--- config.mk ---
export PLATFORM = ihp-sg13g2
export DESIGN_NAME = frog_game_ctrl
export DESIGN_NICKNAME = d
export VERILOG_FILES = /design/src/rtl/frog_game_pkg.sv /design/src/rtl/frog_game_ctrl_btn_move_latch.sv /design/src/rtl/frog_game_ctrl.sv
export SDC_FILE = /design/constraint.sdc
export NUM_CORES = 1
export LEC_CHECK = 0
export BUFFER_PORTS_ARGS = -buffer_cell sg13g2_buf_2
export CAP_MARGIN = 20
export CORE_MARGIN = 20
export CORE_UTILIZATION = 40
export DETAILED_ROUTE_END_ITERATION = 8
export PLACE_DENSITY = 0.59
export SLEW_MARGIN = 20
export SYNTH_ARGS = -nofsm -noshare
export SYNTH_HDL_FRONTEND = slang
export SYNTH_SLANG_ARGS = --single-unit
--- constraint.sdc ---
create_clock -name clk -period 3.5 [get_ports clk]
set_input_delay 0.7 -clock clk [delete_from_list [all_inputs] [get_ports clk]]
set_output_delay 0.7 -clock clk [all_outputs]
set_load 0.1 [all_outputs]
--- src/rtl/frog_game_pkg.sv ---
// Shared definitions for the frog game: turn-state encodings used by the LED
// decoder and the geometry/score constants used by the renderer.
package frog_game_pkg;

    typedef enum logic [1:0] {
        QI      = 2'b00,
        QGAME_1 = 2'b01,
        QGAME_2 = 2'b10,
        QDONE   = 2'b11
    } game_state_t;

    localparam int LANES         = 6;
    localparam int LANE_PITCH    = 60;
    localparam int HOME_Y        = 420;
    localparam int PLAYER_HALF_W = 30;
    localparam int BLOCK_W       = 20;
    localparam int WIN_SCORE     = 10;

endpackage

--- src/rtl/frog_game_ctrl_btn_move_latch.sv ---
// One button's move request: two-flop synchroniser, rising-edge detect and a
// pending-move flag that is held until the next clear (game tick or idle).
module btn_move_latch (
    input  logic clk,
    input  logic reset,
    input  logic btn,
    input  logic clear,
    output logic pending
);

    logic sync1_reg;
    logic sync2_reg;
    logic prev_reg;
    logic pending_reg;
    logic rise;

    assign rise    = sync2_reg & ~prev_reg;
    assign pending = pending_reg;

    // Bring the button level into the clock domain and keep one delayed copy for edge detection.
    always_ff @(posedge clk or posedge reset) begin
        if (reset) begin
            sync1_reg <= 1'b0;
            sync2_reg <= 1'b0;
            prev_reg  <= 1'b0;
        end else begin
            sync1_reg <= btn;
            sync2_reg <= sync1_reg;
            prev_reg  <= sync2_reg;
        end
    end

    // Remember a press until the move logic consumes it on a tick.
    always_ff @(posedge clk or posedge reset) begin
        if (reset) begin
            pending_reg <= 1'b0;
        end else if (clear) begin
            pending_reg <= 1'b0;
        end else if (rise) begin
            pending_reg <= 1'b1;
        end
    end

endmodule

--- src/rtl/frog_game_ctrl.sv ---
// Frog game controller: player row, lane collision checks, turn FSM and scores.
// Build option: define GAME_TWO_PLAYER_EN for two-player turn alternation and a
// live p2_score; otherwise a single player stays in QGAME_1 and p2_score is 0.
module frog_game_ctrl #(
    parameter int LANES         = frog_game_pkg::LANES,
    parameter int LANE_PITCH    = frog_game_pkg::LANE_PITCH,
    parameter int HOME_Y        = frog_game_pkg::HOME_Y,
    parameter int PLAYER_HALF_W = frog_game_pkg::PLAYER_HALF_W,
    parameter int BLOCK_W       = frog_game_pkg::BLOCK_W,
    parameter int WIN_SCORE     = frog_game_pkg::WIN_SCORE
) (
    input  logic                  clk,
    input  logic                  reset,
    input  logic                  start,
    input  logic                  tick,
    input  logic                  btn_up,
    input  logic                  btn_down,
    input  logic [9:0]            player_x,
    input  logic [LANES*10-1:0]   block_x,
    output logic [9:0]            player_y,
    output logic [1:0]            state,
    output logic [3:0]            p1_score,
    output logic [3:0]            p2_score,
    output logic                  hit
);
    import frog_game_pkg::*;

    localparam logic [9:0] PITCH_Y = 10'(LANE_PITCH);
    localparam logic [9:0] HOME_V  = 10'(HOME_Y);
    localparam logic [3:0] WIN_V   = 4'(WIN_SCORE);

    game_state_t state_reg, state_next;
    logic [9:0]  player_y_reg, player_y_next;
    logic [3:0]  p1_score_reg, p1_score_next;
    logic [3:0]  p2_score_reg, p2_score_next;
    logic        hit_reg, hit_next;
    logic        eval_reg, eval_next;

    logic        up_pending, down_pending, move_clear;
    logic [9:0]  moved_y;
    logic [10:0] down_sum;
    logic [3:0]  score_inc;
    logic [11:0] px_wide;
    logic [LANES-1:0] lane_hit;

    // Pending flags are consumed by every tick and kept empty while idle.
    assign move_clear = tick | (state_reg == QI);

    btn_move_latch u_up (
        .clk     (clk),
        .reset   (reset),
        .btn     (btn_up),
        .clear   (move_clear),
        .pending (up_pending)
    );

    btn_move_latch u_down (
        .clk     (clk),
        .reset   (reset),
        .btn     (btn_down),
        .clear   (move_clear),
        .pending (down_pending)
    );

    // Widened to 12 bits so block_x + widths and player_x + half width never wrap.
    assign px_wide = {2'b00, player_x};

    genvar gi;
    generate
        for (gi = 0; gi < LANES; gi++) begin : g_lane
            logic [11:0] bx_wide;
            assign bx_wide      = {2'b00, block_x[10*gi +: 10]};
            assign lane_hit[gi] = (player_y_reg == 10'((gi + 1) * LANE_PITCH))
                                && (bx_wide + 12'(BLOCK_W + PLAYER_HALF_W) > px_wide)
                                && (bx_wide < px_wide + 12'(PLAYER_HALF_W));
        end
    endgenerate

    assign down_sum  = {1'b0, player_y_reg} + {1'b0, PITCH_Y};
    assign score_inc = ((state_reg == QGAME_2) ? p2_score_reg : p1_score_reg) + 4'd1;

    // One-lane move; opposing requests cancel, row clamps at 0 and HOME_Y.
    always_comb begin
        moved_y = player_y_reg;
        if (up_pending && !down_pending) begin
            moved_y = (player_y_reg >= PITCH_Y) ? (player_y_reg - PITCH_Y) : 10'd0;
        end else if (down_pending && !up_pending) begin
            moved_y = (down_sum > {1'b0, HOME_V}) ? HOME_V : down_sum[9:0];
        end
    end

    // Turn FSM next state plus player row, scores and hit pulse.
    always_comb begin
        state_next    = state_reg;
        player_y_next = player_y_reg;
        p1_score_next = p1_score_reg;
        p2_score_next = p2_score_reg;
        hit_next      = 1'b0;
        eval_next     = 1'b0;
        case (state_reg)
            QI: begin
                if (start) begin
                    state_next    = QGAME_1;
                    player_y_next = HOME_V;
                    p1_score_next = 4'd0;
                    p2_score_next = 4'd0;
                end
            end
            QGAME_1, QGAME_2: begin
                if (tick) begin
                    eval_next     = 1'b1;
                    player_y_next = moved_y;
                end
                // Evaluation of the row latched by the previous tick; a reset to home wins over a new move.
                if (eval_reg) begin
                    if (player_y_reg == 10'd0) begin
                        player_y_next = HOME_V;
                        if (state_reg == QGAME_2) begin
                            p2_score_next = score_inc;
                        end else begin
                            p1_score_next = score_inc;
                        end
                        if (score_inc == WIN_V) begin
                            state_next = QDONE;
                        end
                    end else if (|lane_hit) begin
                        hit_next      = 1'b1;
                        player_y_next = HOME_V;
`ifdef GAME_TWO_PLAYER_EN
                        state_next    = (state_reg == QGAME_1) ? QGAME_2 : QGAME_1;
`endif
                    end
                end
            end
            default: begin
                // QDONE: everything holds until reset.
            end
        endcase
    end

    // Turn state register.
    always_ff @(posedge clk or posedge reset) begin
        if (reset) begin
            state_reg <= QI;
        end else begin
            state_reg <= state_next;
        end
    end

    // Player row, scores, evaluation strobe and hit pulse registers.
    always_ff @(posedge clk or posedge reset) begin
        if (reset) begin
            player_y_reg <= HOME_V;
            p1_score_reg <= 4'd0;
            p2_score_reg <= 4'd0;
            hit_reg      <= 1'b0;
            eval_reg     <= 1'b0;
        end else begin
            player_y_reg <= player_y_next;
            p1_score_reg <= p1_score_next;
            p2_score_reg <= p2_score_next;
            hit_reg      <= hit_next;
            eval_reg     <= eval_next;
        end
    end

    assign player_y = player_y_reg;
    assign state    = state_reg;
    assign p1_score = p1_score_reg;
    assign hit      = hit_reg;
`ifdef GAME_TWO_PLAYER_EN
    assign p2_score = p2_score_reg;
`else
    assign p2_score = 4'd0;
`endif

endmodule

==> results.json, run 1 <==
{
  "ys_seq_elements": 30,
  "report.final.slew_viol_count": 0,
  "tap_cells": 0,
  "arrival_ns": 2.97,
  "die_x_um": 205,
  "die_h_um": 205,
  "hold_path.class": "register to register",
  "place.gp.congestion": 0.512,
  "nFillCells": 1777,
  "post-route-drc-count": 0,
  "layout_setup_ws_ns": 0.571,
  "num_rows": 42,
  "yosysTopAreaCellShare": 0.135,
  "yosysUniqueCellTypes": 31,
  "start_util": 0.417,
  "antenna_found_initial": 0,
  "yosys.area.top_type": "dfrbpq_1",
  "grt_max_degree": 9,
  "gr-usage-all-layers": 0.0916,
  "crit_path_max_fanout": 8,
  "dp_hpwl_um": 24700,
  "clk_path_buf_depth": 2,
  "drt_pass1_iterations": 5,
  "tightest_slew_ns": 0.467,
  "grt_overflow_total": 0,
  "fin_crit_sh": 0.837,
  "reg2reg_from": "player_y[3]$_DFFE_PP0P_",
  "ys_seq_area_frac": 0.135,
  "port_buffers": 92,
  "largest_reg_flops": 10,
  "dpl_worst_slack_ns": 0.428,
  "rr_endpoint": "player_y[5]$_DFFE_PP1P_",
  "min_period_ns": 2.93,
  "drv_fanout": 0,
  "antenna_cells": 0,
  "ant_nets": 0,
  "clockRootBuffer": "buf_8",
  "fin_setup_tns_ns": 0,
  "cp-startpoint": "player_x[2]",
  "cts_made_buffers": 9,
  "routedWlPerCell_um": 26.4,
  "yosys_warnings": 1,
  "critPathKind": "input port to register",
  "cts_tree": "built",
  "final_common_cell": "o21ai_1",
  "fin_cells": 1117,
  "power_w": 0.00175,
  "grt_pass1_wl_um": 46500,
  "synth.avg_cell_area_um2": 10.4,
  "rsz0062_at_grt": "no",
  "clock_latency_ns": 0.17,
  "dieArea_um2": 42100,
  "grt_pass1_vias": 7303,
  "drt_iter0_drc": 491,
  "syn_inst": 1051,
  "syn_to_final_growth_pct": 6.99,
  "p_leak_nw": 925,
  "cp-start-kind": "input port",
  "dp.cells": 1106,
  "finalSetupViolations": 0,
  "fin_hold_ws_ns": 0.191,
  "io_pins": 97,
  "post_drt_via_cell_ratio": 6.71,
  "power_density_nw_per_um2": 150,
  "synth_area_um2": 10900,
  "cap_violations": 0,
  "skew_ns": 0.00397,
  "cts.repair.resized": 0,
  "hold-path-cell-count": 0,
  "clock.fmax_ghz": 0.341,
  "holdBufCountCts": 0,
  "core-area_um2": 26100,
  "vias": 7497,
  "post-cts-setup-buffer-count": 0,
  "required_ns": 3.54,
  "drive_gt1_frac": 0.0958,
  "status": "complete, no violations",
  "final_cell_mix": "o21ai_1, nor2_1, buf_2",
  "cts_max_level": 3,
  "peakVddDrop_mv": 2.38,
  "drt-total-wl_um": 29500,
  "fin_nets": 1193,
  "synthTopCellsByArea": "dfrbpq_1, o21ai_1, a21oi_1, buf_1, nor2_1",
  "hold_viol": 0,
  "endpoint": "player_y[5]$_DFFE_PP1P_",
  "r2r_cells": 10,
  "slew-limit-headroom": 0.814,
  "endpoint_kind": "register",
  "numClockSinks": 30,
  "r2r_slack_ns": 1.39,
  "clk_pin_slew_ns": 0.02
}
==> through the flow <==
step	utilization	cell area (um2)
3_5_place_dp	0.438	11400
4_1_cts	0.446	11700
2_1_floorplan	-	10900
6_report	0.446	11700
3_3_place_gp	0.438	11400
5_1_grt	0.446	11700
==> critical path, cell delays in order <==
cell	delay (ns)
buf_2	0.08
buf_1	0.14
nor3_1	0.30
xnor2_1	0.43
nor2_1	0.11
nor4_2	0.22
nor2_1	0.09
o21ai_1	0.12
a221oi_1	0.11
or3_1	0.23
nor4_2	0.16
a21oi_2	0.15
o21ai_1	0.11
==> synth_stat cells (all sizes together) <==
| cell type | count |
|---|---|
| xnor2 | 24 |
| mux2 | 6 |
| nand4 | 22 |
| a21oi | 87 |
| a21o | 32 |
| nand3 | 45 |
| tielo | 1 |
| nor2b | 31 |
| or4 | 3 |
| and4 | 7 |
| or2 | 16 |
| and3 | 11 |
| nand3b | 4 |
| nor4 | 24 |
| nor3 | 38 |
| a22oi | 46 |
| buf | 109 |
| nand2b | 41 |
| nand2 | 74 |
| xor2 | 6 |
| and2 | 33 |
| dfrbpq | 30 |
| or3 | 10 |
| a221oi | 38 |
| nor2 | 98 |
| o21ai | 150 |
| inv | 65 |
==> worst min-delay path by stage <==
stage                                             to                       start
after floorplan           u_down.sync2_reg$_DFF_PP0_  u_down.sync1_reg$_DFF_PP0_
after global placement    u_down.sync2_reg$_DFF_PP0_  u_down.sync1_reg$_DFF_PP0_
after detailed placement  u_down.sync2_reg$_DFF_PP0_  u_down.sync1_reg$_DFF_PP0_
after CTS                 u_down.sync2_reg$_DFF_PP0_  u_down.sync1_reg$_DFF_PP0_
after global routing        u_up.sync2_reg$_DFF_PP0_    u_up.sync1_reg$_DFF_PP0_
final                     u_down.sync2_reg$_DFF_PP0_  u_down.sync1_reg$_DFF_PP0_
==> final cells by class <==
class                   count  area [um2]  area share
multi-input cells         846        8250       0.707
tie cells                   4        29.0     0.00249
flip-flops and latches     30        1470       0.126
clock buffers               9         212      0.0182
clock inverters             2        10.9    0.000933
inverters                  65         354      0.0303
repair buffers            161        1340       0.115
==> power breakdown <==
part	switching [W]	total (W)	internal [W]
clock network	0.000101	0.000291	0.000190
registers	0.0000556	0.000589	0.000534
logic	0.000593	0.000866	0.000273
==> kinds of logic after synthesis <==
group / after synthesis / synth area share
AND/OR/NAND/NOR: 457 / 0.376
AO/OA/AOI/OAI: 353 / 0.331
buffers and inverters: 174 / 0.108
multiplexers: 6 / 0.00998
flip-flops: 30 / 0.135
XOR/XNOR: 30 / 0.0399
other: 1 / 0.000666
==> metal layers <==
layer | vias to the layer above | track usage | wire (um)
Metal2 | 3400 | 0.210 | 14200
Metal5 | - | 0 | 2
Metal3 | 233 | 0.161 | 14300
Metal1 | 3862 | - | -
Metal4 | 2 | 0.000525 | 1030
(Power assumes the default switching activity.)
==> run 2, diff against run 1 <==
--- a/config.mk
+++ b/config.mk
@@ -5,12 +5,13 @@
 export SDC_FILE = /design/constraint.sdc
 export NUM_CORES = 1
 export LEC_CHECK = 0
+export ABC_AREA = 1
 export BUFFER_PORTS_ARGS = -buffer_cell sg13g2_buf_2
 export CAP_MARGIN = 20
 export CORE_MARGIN = 20
 export CORE_UTILIZATION = 40
 export DETAILED_ROUTE_END_ITERATION = 8
-export PLACE_DENSITY = 0.59
+export PLACE_DENSITY = 0.63
 export SLEW_MARGIN = 20
 export SYNTH_ARGS = -nofsm -noshare
 export SYNTH_HDL_FRONTEND = slang
==> constraint.sdc (replaced) <==
create_clock -name clk -period 2.67 [get_ports clk]
set_input_delay 0.534 -clock clk [delete_from_list [all_inputs] [get_ports clk]]
set_output_delay 0.534 -clock clk [all_outputs]
set_load 0.1 [all_outputs]
==> results.json, run 2 <==
{
  "clk_path_buf_depth": 2,
  "syn_inst": 785,
  "post-cts-setup-buffer-count": 0,
  "yosysUniqueCellTypes": 29,
  "place.gp.congestion": 0.505,
  "cap_violations": 0,
  "hold_viol": 0,
  "synth_area_um2": 7810,
  "seqCellArea_um2": 1470,
  "drv_fanout": 0,
  "port_buffers": 92,
  "clock.fmax_ghz": 0.449,
  "arrival_ns": 2.27,
  "synth_common_cells": "nand2_1, a21oi_1, nor2_1",
  "clk_pin_slew_ns": 0.02,
  "dieArea_um2": 32300,
  "grt_pass1_wl_um": 30700,
  "antenna_cells": 0,
  "gr-usage-all-layers": 0.0811,
  "syn_to_final_growth_pct": 12.2,
  "cts_tree": "built",
  "crit_path_max_fanout": 8,
  "status": "complete, no violations",
  "vias": 4946,
  "cts_made_buffers": 9,
  "grt_max_degree": 9,
  "ant_nets": 0,
  "power_density_nw_per_um2": 154,
  "fin_setup_tns_ns": 0,
  "dpl_worst_slack_ns": 0.311,
  "skew_ns": 0.00344,
  "report.final.slew_viol_count": 0,
  "clockRootBuffer": "buf_8",
  "synthTopCellsByArea": "nand2_1, dfrbpq_1, a21oi_1, nor2_1, nand3_1",
  "peakVddDrop_mv": 2.58,
  "ys_seq_elements": 30,
  "drive_gt1_frac": 0.137,
  "largest_reg_flops": 10,
  "final_cell_mix": "nand2_1, buf_2, a21oi_1",
  "hold_path.class": "register to register",
  "yosysTopAreaCellShare": 0.200,
  "start_util": 0.412,
  "drt-total-wl_um": 19000,
  "core-area_um2": 18900,
  "tap_cells": 0,
  "slew-limit-headroom": 0.878,
  "post_drt_via_cell_ratio": 5.61,
  "die_x_um": 180,
  "final_common_cell": "nand2_1",
  "finalSetupViolations": 0,
  "multi_input_area_um2": 5550,
  "yosysMostFrequentCell": "nand2_1",
  "min_period_ns": 2.23,
  "nFillCells": 1318,
  "fin_crit_sh": 0.834,
  "ys_seq_area_frac": 0.188,
  "routedWlPerCell_um": 21.6,
  "post-route-drc-count": 0,
  "fin_hold_ws_ns": 0.199,
  "critPathKind": "input port to register",
  "tightest_slew_ns": 0.305,
  "cts_max_level": 3,
  "grt_pass1_vias": 5019,
  "drt_pass1_iterations": 4,
  "clock_latency_ns": 0.17,
  "yosys_warnings": 1,
  "fin_nets": 958,
  "antenna_found_initial": 0,
  "synth.avg_cell_area_um2": 9.95,
  "yosys.area.top_type": "nand2_1",
  "ys.flop_type": "dfrbpq_1",
  "layout_setup_ws_ns": 0.444,
  "cp-start-kind": "input port",
  "p_leak_nw": 650,
  "die_h_um": 180,
  "io_pins": 97,
  "cts.repair.resized": 0,
  "rsz0062_at_grt": "no",
  "numClockSinks": 30,
  "endpoint_kind": "register",
  "dp_hpwl_um": 16100,
  "drt_iter0_drc": 256,
  "grt_overflow_total": 0,
  "holdBufCountCts": 0,
  "num_rows": 36,
  "required_ns": 2.72
}
[run 2: changes by cell type after synthesis, sizes merged, moves of 28 or more]
cell	before	now
o21ai	150	31
a221oi	38	3
a21o	32	3
nand2	74	224
buf	109	31
and2	33	5
[run 2: path summary, 6_finish.rpt]
check                                                start                          to  slack [ns]  depth (start not counted)
max in group asynchronous                            reset  u_down.sync2_reg$_DFF_PP0_        1.49                          4
worst max register to register     player_y[2]$_DFFE_PP1P_     player_y[3]$_DFFE_PP0P_        0.59                         12
min in group asynchronous                            reset     p1_score[3]$_DFFE_PP0P_        0.67                          2
worst min register to register  u_down.sync1_reg$_DFF_PP0_  u_down.sync2_reg$_DFF_PP0_        0.20                          0
worst max-delay path                           player_x[3]     player_y[3]$_DFFE_PP0P_        0.44                         19
worst min-delay path            u_down.sync1_reg$_DFF_PP0_  u_down.sync2_reg$_DFF_PP0_        0.20                          0
[run 2: metal layers]
layer	routed length, um	global-route usage	vias up
Metal5	13	0	-
Metal2	10400	0.207	2125
Metal4	308	0	4
Metal1	-	-	2753
Metal3	8300	0.126	64
[run 2: area by class of cell]
class | instances | share of cell area
multi-input cells | 635 | 0.633
flip-flops and latches | 30 | 0.168
repair buffers | 114 | 0.113
inverters | 88 | 0.0573
clock buffers | 9 | 0.0242
tie cells | 4 | 0.00331
clock inverters | 2 | 0.00124
[run 2: power by group]
part / total, W / switching [W] / internal [W]
Combinational: 0.000371 / 0.000229 / 0.000142
Sequential: 0.000598 / 0.00000132 / 0.000597
Clock: 0.000379 / 0.000129 / 0.000249
[run 2: metrics by stage]
stage | area [um2] | power (W) | util | std cells
global placement | 8540 | 0.000969 | 0.451 | 871
finish | 8770 | 0.00135 | 0.463 | 882
CTS | 8770 | 0.00135 | 0.463 | 882
detailed placement | 8540 | 0.000970 | 0.451 | 871
floorplan | 7830 | 0.000858 | - | 788
global route | 8770 | 0.00142 | 0.463 | 882
[run 2: worst max-delay path, stage by stage]
cell and delay (ns):
buf_2 0.08, inv_1 0.13, nand3_1 0.23, nand3_1 0.15
nand2_1 0.09, nand2_2 0.07, buf_1 0.17, nor2_1 0.07
a21oi_1 0.07, nand2_1 0.06, nand2_1 0.04, a21oi_1 0.06
nand2_1 0.04, nand2_1 0.06, nor2b_2 0.05, nand3_1 0.12
nand2_2 0.11, nand3_1 0.10, nand2_1 0.05
[run 2: kinds of logic (layout without fill, tap and decap cells)]
family,after synthesis,count (layout),synth area share
multiplexers,2,2,0.00465
XOR/XNOR,35,35,0.0650
other,1,4,0.000929
AND/OR/NAND/NOR,446,446,0.455
buffers and inverters,119,213,0.101
AO/OA/AOI/OAI,152,152,0.186
flip-flops,30,30,0.188
==> run 3, diff against run 2 <==
==> constraint.sdc (replaced) <==
create_clock -name clk -period 2 [get_ports clk]
set_input_delay 0.4 -clock clk [delete_from_list [all_inputs] [get_ports clk]]
set_output_delay 0.4 -clock clk [all_outputs]
set_load 0.1 [all_outputs]
==> results.json, run 3 (synthesized netlist as in run 2, its figures left out) <==
{
  "syn_to_final_growth_pct": 24.1,
  "p_leak_nw": 602,
  "drt_pass1_iterations": 5,
  "grt_max_degree": 9,
  "arrival_ns": 1.90,
  "core-area_um2": 18900,
  "dp_hpwl_um": 16800,
  "dp.cells": 933,
  "clk_path_buf_depth": 2,
  "layout_setup_ws_ns": 0.154,
  "cap_violations": 0,
  "routedWlPerCell_um": 20.7,
  "report.final.slew_viol_count": 0,
  "drive_gt1_frac": 0.199,
  "skew_ns": 0.00314,
  "ant_nets": 0,
  "grt_pass1_wl_um": 30900,
  "endpoint_kind": "register",
  "critPathKind": "input port to register",
  "drt_iter0_drc": 242,
  "p_sw_frac": 0.271,
  "wl_metal3_um": 8590,
  "grt_pass1_vias": 5159,
  "tap_cells": 0,
  "crit_path_max_fanout": 8,
  "fin_nets": 1033,
  "numClockSinks": 30,
  "cp-start-kind": "input port",
  "dpl_worst_slack_ns": -0.0933,
  "finalSetupViolations": 0,
  "pwr-share-seq": 0.424,
  "final_common_cell": "nand2_1",
  "dieArea_um2": 32300,
  "routed-wl-metal4_um": 667,
  "clk_pin_slew_ns": 0.03,
  "port_buffers": 92,
  "place.gp.congestion": 0.504,
  "peakVddDrop_mv": 4.69,
  "fin_hold_ws_ns": 0.195,
  "p_clk_frac": 0.269,
  "cts_max_level": 3,
  "clock.fmax_ghz": 0.542,
  "nFillCells": 1281,
  "place_area_um2": 9050,
  "post-route-drc-count": 0,
  "io_pins": 97,
  "status": "complete, no violations",
  "tightest_slew_ns": 0.288,
  "clock_latency_ns": 0.17,
  "hold_viol": 0,
  "fin_crit_sh": 0.923,
  "fin_cells": 957,
  "vias": 5278,
  "die_h_um": 180,
  "start_util": 0.412,
  "num_rows": 36,
  "drv_fanout": 0,
  "final_cell_mix": "nand2_1, buf_2, nor2_1, a21oi_1, inv_1",
  "drt-total-wl_um": 19800,
  "slew-limit-headroom": 0.885,
  "required_ns": 2.05,
  "cts_made_buffers": 9,
  "wl_metal2_um": 10500,
  "power_density_nw_per_um2": 194,
  "hold_path.class": "register to register",
  "die_x_um": 180,
  "switchingPower_w": 0.000510,
  "fin_area_um2": 9690,
  "internal_power_w": 0.00137,
  "post_drt_via_cell_ratio": 5.52,
  "comb_power_share": 0.307,
  "antenna_cells": 0,
  "min_period_ns": 1.85,
  "gr-usage-all-layers": 0.0822,
  "cts_tree": "built",
  "grt_overflow_total": 0,
  "clockRootBuffer": "buf_8",
  "largest_reg_flops": 10,
  "antenna_found_initial": 0
}
-- run 3: metal layers --
metal / share of wire / vias to the layer above / global-route usage
Metal5: 0 / - / 0
Metal4: 0.034 / 0 / 0
Metal3: 0.43 / 128 / 0.129
Metal2: 0.53 / 2239 / 0.208
Metal1: - / 2911 / -
-- run 3: stage by stage --
step                      TNS [ns]  utilization  power (W)
after global routing      -0.00307        0.512    0.00199
after global placement      -0.526        0.478    0.00133
after detailed placement    -0.699        0.478    0.00133
final                            0        0.512    0.00188
after CTS                        0        0.490    0.00184
after floorplan                  0            -    0.00115
-- run 3: timing repair --
action | CTS | global route
setup buffers | 0 | 14
resized for setup | 0 | 68
hold buffers | 0 | 0
endpoints found under the setup margin | 0 | 8
-- run 3: path summary, 6_finish.rpt --
kind	start	to	slack [ns]	cells past startpoint
worst min register to register	u_down.sync1_reg$_DFF_PP0_	u_down.sync2_reg$_DFF_PP0_	0.19	0
worst min-delay path	u_down.sync1_reg$_DFF_PP0_	u_down.sync2_reg$_DFF_PP0_	0.19	0
worst max register to register	player_y[3]$_DFFE_PP0P_	player_y[3]$_DFFE_PP0P_	0.19	10
min in group asynchronous	reset	p2_score_reg[0]$_DFFE_PP0P_	0.57	2
max in group asynchronous	reset	u_down.prev_reg$_DFF_PP0_	0.98	4
worst max-delay path	block_x[1]	player_y[8]$_DFFE_PP1P_	0.15	16
-- run 3: area by class of cell --
cell class / instances / area [um2] / area share
clock buffers: 9 / 212 / 0.0219
clock inverters: 2 / 10.9 / 0.00112
inverters: 88 / 513 / 0.0530
multi-input cells: 635 / 5720 / 0.590
flip-flops and latches: 30 / 1470 / 0.152
tie cells: 4 / 29.0 / 0.00299
repair buffers: 189 / 1730 / 0.179
-- run 3: power groups by stage --
stage | combinational (W) | clock, W | sequential, W
2_1_floorplan | 0.000341 | 0 | 0.000804
3_3_place_gp | 0.000521 | 0 | 0.000804
3_5_place_dp | 0.000523 | 0 | 0.000804
4_1_cts | 0.000525 | 0.000513 | 0.000798
5_1_grt | 0.000649 | 0.000538 | 0.000799
6_report | 0.000579 | 0.000506 | 0.000798
-- run 3: worst max-delay path, cell delays in order --
cell and delay [ns]:
buf_2 0.09, nand3_1 0.12, nand3_1 0.08, nand2_1 0.10, nor2b_1 0.11, nand2_1 0.10
nand3_1 0.10, nand4_1 0.22, a21oi_2 0.12, nand2_2 0.08, nand2_2 0.04, nor2b_2 0.03
nand3_1 0.07, nand2_2 0.13, nand3_1 0.07, nand2_1 0.05
